===== config.mk =====
export PLATFORM = asap7
export DESIGN_NAME = scan_addr_sequencer
export DESIGN_NICKNAME = d
export VERILOG_FILES = /design/src/rtl/scan_addr_sequencer.sv
export SDC_FILE = /design/constraint.sdc
export NUM_CORES = 1
export LEC_CHECK = 0
export ABC_AREA = 1
export BUFFER_PORTS_ARGS = -buffer_cell BUFx2_ASAP7_75t_R
export CAP_MARGIN = 20
export CELL_PAD_IN_SITES_DETAIL_PLACEMENT = 1
export CELL_PAD_IN_SITES_GLOBAL_PLACEMENT = 1
export CORE_MARGIN = 2.5
export CORE_UTILIZATION = 25
export CORNER = BC
export DETAILED_ROUTE_END_ITERATION = 10
export GPL_ROUTABILITY_DRIVEN = 1
export PLACE_DENSITY = 0.57
export SLEW_MARGIN = 10
export SYNTH_ARGS = -nofsm -noshare
export SYNTH_HDL_FRONTEND = slang
export SYNTH_SLANG_ARGS = --single-unit

===== constraint.sdc =====
# times in ps, capacitances in fF
create_clock -name clk -period 220 [get_ports clk]
set_input_delay 0 -clock clk [delete_from_list [all_inputs] [get_ports clk]]
set_output_delay 0 -clock clk [all_outputs]
set_load 2 [all_outputs]

===== src/rtl/scan_addr_sequencer.sv =====
// Timed 4-bit scan address sequencer for a 4-to-16 decoder select (row/column strobing).
// Optional one-cycle blanking gap between addresses when SCAN_BLANK_EN is defined.
//   state | meaning
//   IDLE  | waiting for start, outputs parked at addr=0, invalid
//   SCAN  | holding addr for DWELL_CYCLES cycles
//   BLANK | one-cycle gap, addr held but invalid (SCAN_BLANK_EN only)
module scan_addr_sequencer #(
  parameter int unsigned DWELL_CYCLES = 4,
  parameter int unsigned LAST_ADDR    = 15
) (
  input  logic       clk,
  input  logic       rst_n,
  input  logic       start,
  input  logic       stop,
  input  logic       mode,
  output logic [3:0] addr,
  output logic       addr_valid,
  output logic       busy,
  output logic       frame_done
);

  localparam int unsigned CNT_W = (DWELL_CYCLES > 1) ? $clog2(DWELL_CYCLES) : 1;
  localparam logic [CNT_W-1:0] CNT_LAST  = CNT_W'(DWELL_CYCLES - 1);
  localparam logic [3:0]       ADDR_LAST = 4'(LAST_ADDR);

  typedef enum logic [1:0] {
    ST_IDLE  = 2'd0,
    ST_SCAN  = 2'd1,
    ST_BLANK = 2'd2
  } state_t;

  state_t           state_q;
  logic [CNT_W-1:0] cnt_q;
  logic [3:0]       addr_q;
  logic             addr_valid_q;
  logic             busy_q;
  logic             frame_done_q;
  logic             mode_q;

  logic             at_last;
  logic [3:0]       addr_next;

  assign at_last   = (addr_q == ADDR_LAST);
  assign addr_next = at_last ? 4'd0 : addr_q + 4'd1;

  always_ff @(posedge clk or negedge rst_n) begin
    if (!rst_n) begin
      state_q      <= ST_IDLE;
      cnt_q        <= '0;
      addr_q       <= 4'd0;
      addr_valid_q <= 1'b0;
      busy_q       <= 1'b0;
      frame_done_q <= 1'b0;
      mode_q       <= 1'b0;
    end else begin
      frame_done_q <= 1'b0;
      case (state_q)
        ST_IDLE: begin
          // stop outranks a simultaneous start
          if (start && !stop) begin
            state_q      <= ST_SCAN;
            cnt_q        <= '0;
            addr_q       <= 4'd0;
            addr_valid_q <= 1'b1;
            busy_q       <= 1'b1;
            mode_q       <= mode;
          end
        end
        ST_SCAN: begin
          if (stop) begin
            state_q      <= ST_IDLE;
            cnt_q        <= '0;
            addr_q       <= 4'd0;
            addr_valid_q <= 1'b0;
            busy_q       <= 1'b0;
          end else if (cnt_q != CNT_LAST) begin
            cnt_q <= cnt_q + 1'b1;
          end else begin
            cnt_q <= '0;
            if (at_last && mode_q) begin
              state_q      <= ST_IDLE;
              addr_q       <= 4'd0;
              addr_valid_q <= 1'b0;
              busy_q       <= 1'b0;
              frame_done_q <= 1'b1;
            end else begin
              frame_done_q <= at_last;
`ifdef SCAN_BLANK_EN
              state_q      <= ST_BLANK;
              addr_valid_q <= 1'b0;
`else
              addr_q       <= addr_next;
`endif
            end
          end
        end
        ST_BLANK: begin
          cnt_q <= '0;
          if (stop) begin
            state_q      <= ST_IDLE;
            addr_q       <= 4'd0;
            addr_valid_q <= 1'b0;
            busy_q       <= 1'b0;
          end else begin
            state_q      <= ST_SCAN;
            addr_q       <= addr_next;
            addr_valid_q <= 1'b1;
          end
        end
        default: begin
          state_q      <= ST_IDLE;
          cnt_q        <= '0;
          addr_q       <= 4'd0;
          addr_valid_q <= 1'b0;
          busy_q       <= 1'b0;
        end
      endcase
    end
  end

  assign addr       = addr_q;
  assign addr_valid = addr_valid_q;
  assign busy       = busy_q;
  assign frame_done = frame_done_q;

endmodule


==> results of run 1 <==
## layer usage
metal / GRT usage, % / vias to the layer above / wire [µm]
M1: - / 218 / -
M2: 3.48 / 288 / 58
M3: 3.65 / 20 / 77
M4: 1.42 / 9 / 11
M5: 0.331 / 0 / 5
M6: 0 / 0 / 0
M7: 0 / - / 0
## cell usage after synthesis (2+ instances only)
cell type / n
INVx1: 10
DFFASRHQNx1: 9
NAND2x1: 8
NOR2x1: 5
OAI21x1: 5
AO21x1: 3
AND2x2: 2
AND3x1: 2
AOI21x1: 2
INVx4: 2
OA21x2: 2
## kinds of logic (layout without fill, tap and decap cells)
family / after synthesis / in the layout / synth area share [%]
simple gates: 19 / 19 / 24.0
compound gates: 13 / 13 / 18.5
buf+inv: 13 / 34 / 9.16
flops: 9 / 9 / 45.6
other cells: 1 / 9 / 0.585
xor+xnor: 1 / 1 / 2.14
## tightest hold or removal path, stage by stage
cell and delay, ps:
BUFx2 10, BUFx2 11, BUFx2 11, BUFx2 22
## power groups by stage
stage | registers [mW] | clock network (mW) | logic (mW)
after floorplan | 0.0934 | 0 | 0.0973
after global placement | 0.0957 | 0 | 0.117
after detailed placement | 0.0961 | 0 | 0.118
after CTS | 0.0948 | 0.0463 | 0.120
after global routing | 0.0957 | 0.0476 | 0.126
final | 0.0946 | 0.0451 | 0.118
## area by class of cell
| class | instances | share of cell area (%) |
|---|---|---|
| multi-input cells | 33 | 31.9 |
| tie cells | 9 | 3.76 |
| clock buffers | 4 | 2.79 |
| repair buffers | 18 | 12.5 |
| inverters | 12 | 5.85 |
| flip-flops and latches | 9 | 32.6 |
| well taps | 38 | 10.6 |
## placed cells by master, fill, tap and decap left out, types with 3 or more instances in the layout
cell	count
NAND2x1	8
OAI21x1	5
AO21x1	3
INVx1	10
NOR2x1	5
BUFx2	22
DFFASRHQNx1	9
TIEHIx1	9
## state kept, by name, summed over array words and instances (netlist names)
signal	count
addr	4
mode_q	1
cnt_q	2
busy	1
frame_done	1
## worst max-delay path by stage
stage | from | end | slack [ps] | cells past startpoint
CTS | busy | addr[0] | 55 | 4
floorplan | busy | addr[0] | 65 | 4
global route | busy | addr[0] | 49 | 4
detailed placement | busy | addr[0] | 57 | 4
finish | busy | addr[0] | 56 | 4
global placement | busy | addr[0] | 59 | 4
## through the flow
stage | cell area [µm²] | power [mW] | hold slack [ps] | worst slack (ps)
floorplan | 7.83 | 0.191 | -16.9 | 64.7
global route | 10.5 | 0.269 | 5.91 | 49.4
detailed placement | 9.67 | 0.214 | 4.88 | 57.1
finish | 10.5 | 0.258 | 4.04 | 55.8
CTS | 10.5 | 0.261 | 3.26 | 54.9
global placement | 9.67 | 0.213 | 4.94 | 59.0
## what timing repair did
| action | CTS | global route |
|---|---|---|
| hold endpoints to repair | 13 | 0 |
| hold buffers | 7 | 0 |
| gates resized for setup | 0 | 0 |
==> reports/results.tsv, run 1 <==
metric	value	unit
status	complete, no violations	
insertion_delay	28	ps
power_frac_comb	45.8	%
p_int	0.148	mW
fin_crit_sh	74.6	%
avgSynthCellArea	0.134	µm²
hold_class	in -> async	
drtIter0Drc	3	
synthToLayoutAreaGrowth	40.0	%
critPathBufInv	1	
clk_pin_slew	13	ps
drive_above_1_share	36.5	%
die_y	10.5	µm
die_w	10.5	µm
cp_max_fo	9	
peakVddDrop	7540	µV
cts.sinks	9	
multi_input_area	3.34	µm²
max_slew.worst_pin.slew	67.4	ps
timing.rr.end	addr[0]	
cts-root-buf	BUFx2	
fillers	183	
cts_max_level	1	
final_cells	123	
grt_pass1_vias	535	
drv_slew	0	
path_cells	NOR2x2 > INVx4 > OAI21x1 > OA21x2	
async_flop_share	100	%
numPortBuffers	11	
grt_pass1_wl	251	µm
cts_buffers	3	
hpwl	129	µm
gp_congestion	0.443	
antenna_left	0	
track_usage	1.82	%
yosysSeqAreaShare	45.6	%
r2r_start	busy	
yosysTopAreaCellShare	45.6	%
synth_cells	56	
finClkSkew	1.37	ps
cpMaxStageDelayCell	DFFASRHQNx1	
r2r_cells	4	
routedWlPerCell	1.24	µm
finalHoldViolations	0	
ys_warn_count	1	
critPathMaxStageDelay	58	ps
yosysUniqueCellTypes	17	
crit_arrival	179	ps
final_nets	91	
sw_frac_of_total	42.7	%
cellPowerDensity	24600	mW/mm²
setup.worst_path.end_class	flip-flop	
ys_ff_latch	9	
place_inst	112	
synth_area	7.48	µm²
cp.required	235	ps
die_area	110	µm²
cts_buffer_depth	2	
leakagePower	4.52	nW
cap_viol_max_count	0	
fin_util	37.8	%
synth_area_leaders	DFFASRHQNx1 (46%), NAND2x1 (9.4%), OAI21x1 (7.8%)	
power_frac_clock	17.5	%
via_count	535	
cp_top_family	compound AO/OA/AOI/OAI gates	
fmax	6.09	GHz
placementRows	19	
setup_viol	0	
antennaDiodeCount	0	
grt_max_degree	10	
drc	0	
start_kind	flip-flop	
synth_top_area_cell	DFFASRHQNx1	
switching_power	0.110	mW
grt_overflow	0	
p_seq_share	36.7	%
start_util	27.0	%
num_io_pins	12	
critPathKind	reg -> reg	
core	27.7	µm²
drt_pre_antenna_iters	2	
routed_wl	153	µm
layout_min_cycle_time	164	ps
cts_tree	built	
rsz0062_at_grt	no	
r2r_slack	56	ps
setup_tns	0	ps
via_per_inst	4.35	
seqCellArea	3.41	µm²
synth_ff_type	DFFASRHQNx1	
postCtsSetupRepairBufs	0	
slew_headroom	78.9	%
Note: power is estimated with default switching activity, not from simulation.
==> run 2, diff against run 1 <==
clock period = 164 ps   (was 220 ps; I/O delays follow)
==> reports/results.tsv, run 2 (synthesis results as in run 1) <==
metric	value	unit	change
crit_arrival	175	ps	-4 ps
finalHoldViolations	0		unchanged
antenna_left	0		unchanged
cp_max_fo	9		unchanged
cts_hold_buffers	8		+1
wl_m3	75	µm	-2.6%
hpwl	131	µm	+1.9%
cts_tree	built		
final_cells	125		+1.6%
drtIter0Drc	1		-2
wirelength_m2	68	µm	+17%
cts.sinks	9		unchanged
die_w	10.5	µm	unchanged
seqCellArea	3.41	µm²	unchanged
antennaDiodeCount	0		unchanged
dr_wl_m4	8	µm	-27%
switching_power	0.151	mW	+37%
setup_viol	0		unchanged
fillers	183		unchanged
mostFrequentLayoutCells	BUFx2 (23), INVx1 (10), DFFASRHQNx1 (9), TIEHIx1 (9), NAND2x1 (8)		
setup_tns	0	ps	unchanged
cts-root-buf	BUFx2		
drive_above_1_share	37.9	%	+1.5 points
grt_pass1_wl	252	µm	+0.40%
finClkSkew	2.20	ps	+0.832 ps
die_area	110	µm²	unchanged
placementRows	19		unchanged
track_usage	1.85	%	+0.032 points
cts_max_level	1		unchanged
p_int	0.204	mW	+38%
sw_frac_of_total	42.5	%	-0.21 points
core	27.7	µm²	unchanged
critPathKind	reg -> reg		
routedWlPerCell	1.26	µm	+0.97%
via_per_inst	4.14		-4.7%
setup.worst_path.end_class	flip-flop		
grt_overflow	0		unchanged
layout_min_cycle_time	157	ps	-6.76 ps
start_util	27.0	%	unchanged
cts_buffers	3		unchanged
hold_class	in -> async		
gp_congestion	0.448		+1.2%
start_kind	flip-flop		
via_count	518		-3.2%
power_frac_clock	17.5	%	about the same
cp.required	181	ps	-54 ps
clk_pin_slew	14	ps	about the same
fin_crit_sh	96.0	%	+21 points
rsz0062_at_grt	no		
top_layer_used	M5		
die_y	10.5	µm	unchanged
max_slew.worst_pin.slew	67.1	ps	-0.249 ps
postCtsSetupRepairBufs	0		unchanged
grt_max_degree	10		unchanged
synthToLayoutAreaGrowth	42.1	%	
cts_resized	0		unchanged
fin_util	38.4	%	+0.58 points
cap_viol_max_count	0		unchanged
numPortBuffers	11		unchanged
final_common_cell	BUFx2		
cts_buffer_depth	2		unchanged
slew_headroom	79.0	%	about the same
drt_pre_antenna_iters	2		unchanged
routed_wl	157	µm	+2.6%
multi_input_area	3.34	µm²	unchanged
insertion_delay	29	ps	about the same
p_seq_share	35.6	%	-1.1 points
largest_reg_flops	4		unchanged
grt_pass1_vias	546		+2.1%
power_frac_comb	46.9	%	+1.1 points
cellPowerDensity	33400	mW/mm²	+36%
drc	0		unchanged
peakVddDrop	9890	µV	+31%
leakagePower	4.63	nW	+2.6%
final_nets	93		+2.2%
status	complete, no violations		
fmax	6.35	GHz	+4.3%
drv_slew	0		unchanged
place_inst	113		+0.89%
num_io_pins	12		unchanged
==> run 2: cell count changes in the layout (fill, tap and decap cells not counted), sizes merged <==
cell / delta
BUF: +2
==> run 2: final cells by class <==
cell class                      count  area share, %
Tie cell                            9           3.70
Clock buffer                        4           2.74
Timing Repair Buffer               20           13.9
Inverter                           12           5.76
Sequential cell                     9           32.1
Multi-Input combinational cell     33           31.4
Tap cell                           38           10.4
==> run 2: worst paths after layout <==
path | from | endpoint | slack [ps] | depth (start not counted)
worst min-delay path | rst_n | addr[0] | 3 | 4
worst max-delay path | busy | addr[0] | 7 | 4
worst min register to register | cnt_q[0] | cnt_q[0] | 44 | 1
min in group clk | stop | cnt_q[0] | 8 | 5
worst max register to register | busy | addr[0] | 7 | 4
max in group asynchronous | rst_n | cnt_q[0] | 149 | 4
==> run 2: metrics by stage <==
stage          setup slack [ps]  area (µm²)  hold WS [ps]  power, mW
3_5_place_dp               6.98        9.75          4.92      0.290
4_1_cts                    5.72        10.6          2.70      0.360
3_3_place_gp               8.60        9.75          4.99      0.289
6_report                   6.58        10.6          3.20      0.355
5_1_grt                    2.05        10.6          3.34      0.372
2_1_floorplan              8.75        7.83         -16.9      0.256
==> run 2: worst max-delay path, stage by stage, from the launching register on <==
cell,delay (ps)
DFFASRHQNx1,58
NOR2x2,16
INVx4,9
OAI21x1,34
OA21x2,27
==> run 2: routing by layer <==
metal | up-vias | global-route usage, %
M7 | - | 0
M6 | 0 | 0
M5 | 0 | 0.477
M4 | 9 | 1.42
M3 | 16 | 3.57
M2 | 271 | 3.61
M1 | 222 | -
==> run 2: power groups by stage <==
stage | Sequential [mW] | Clock, mW | Combinational (mW)
floorplan | 0.125 | 0 | 0.130
global placement | 0.128 | 0 | 0.161
detailed placement | 0.128 | 0 | 0.161
CTS | 0.127 | 0.0642 | 0.170
global route | 0.128 | 0.0676 | 0.176
finish | 0.126 | 0.0621 | 0.167
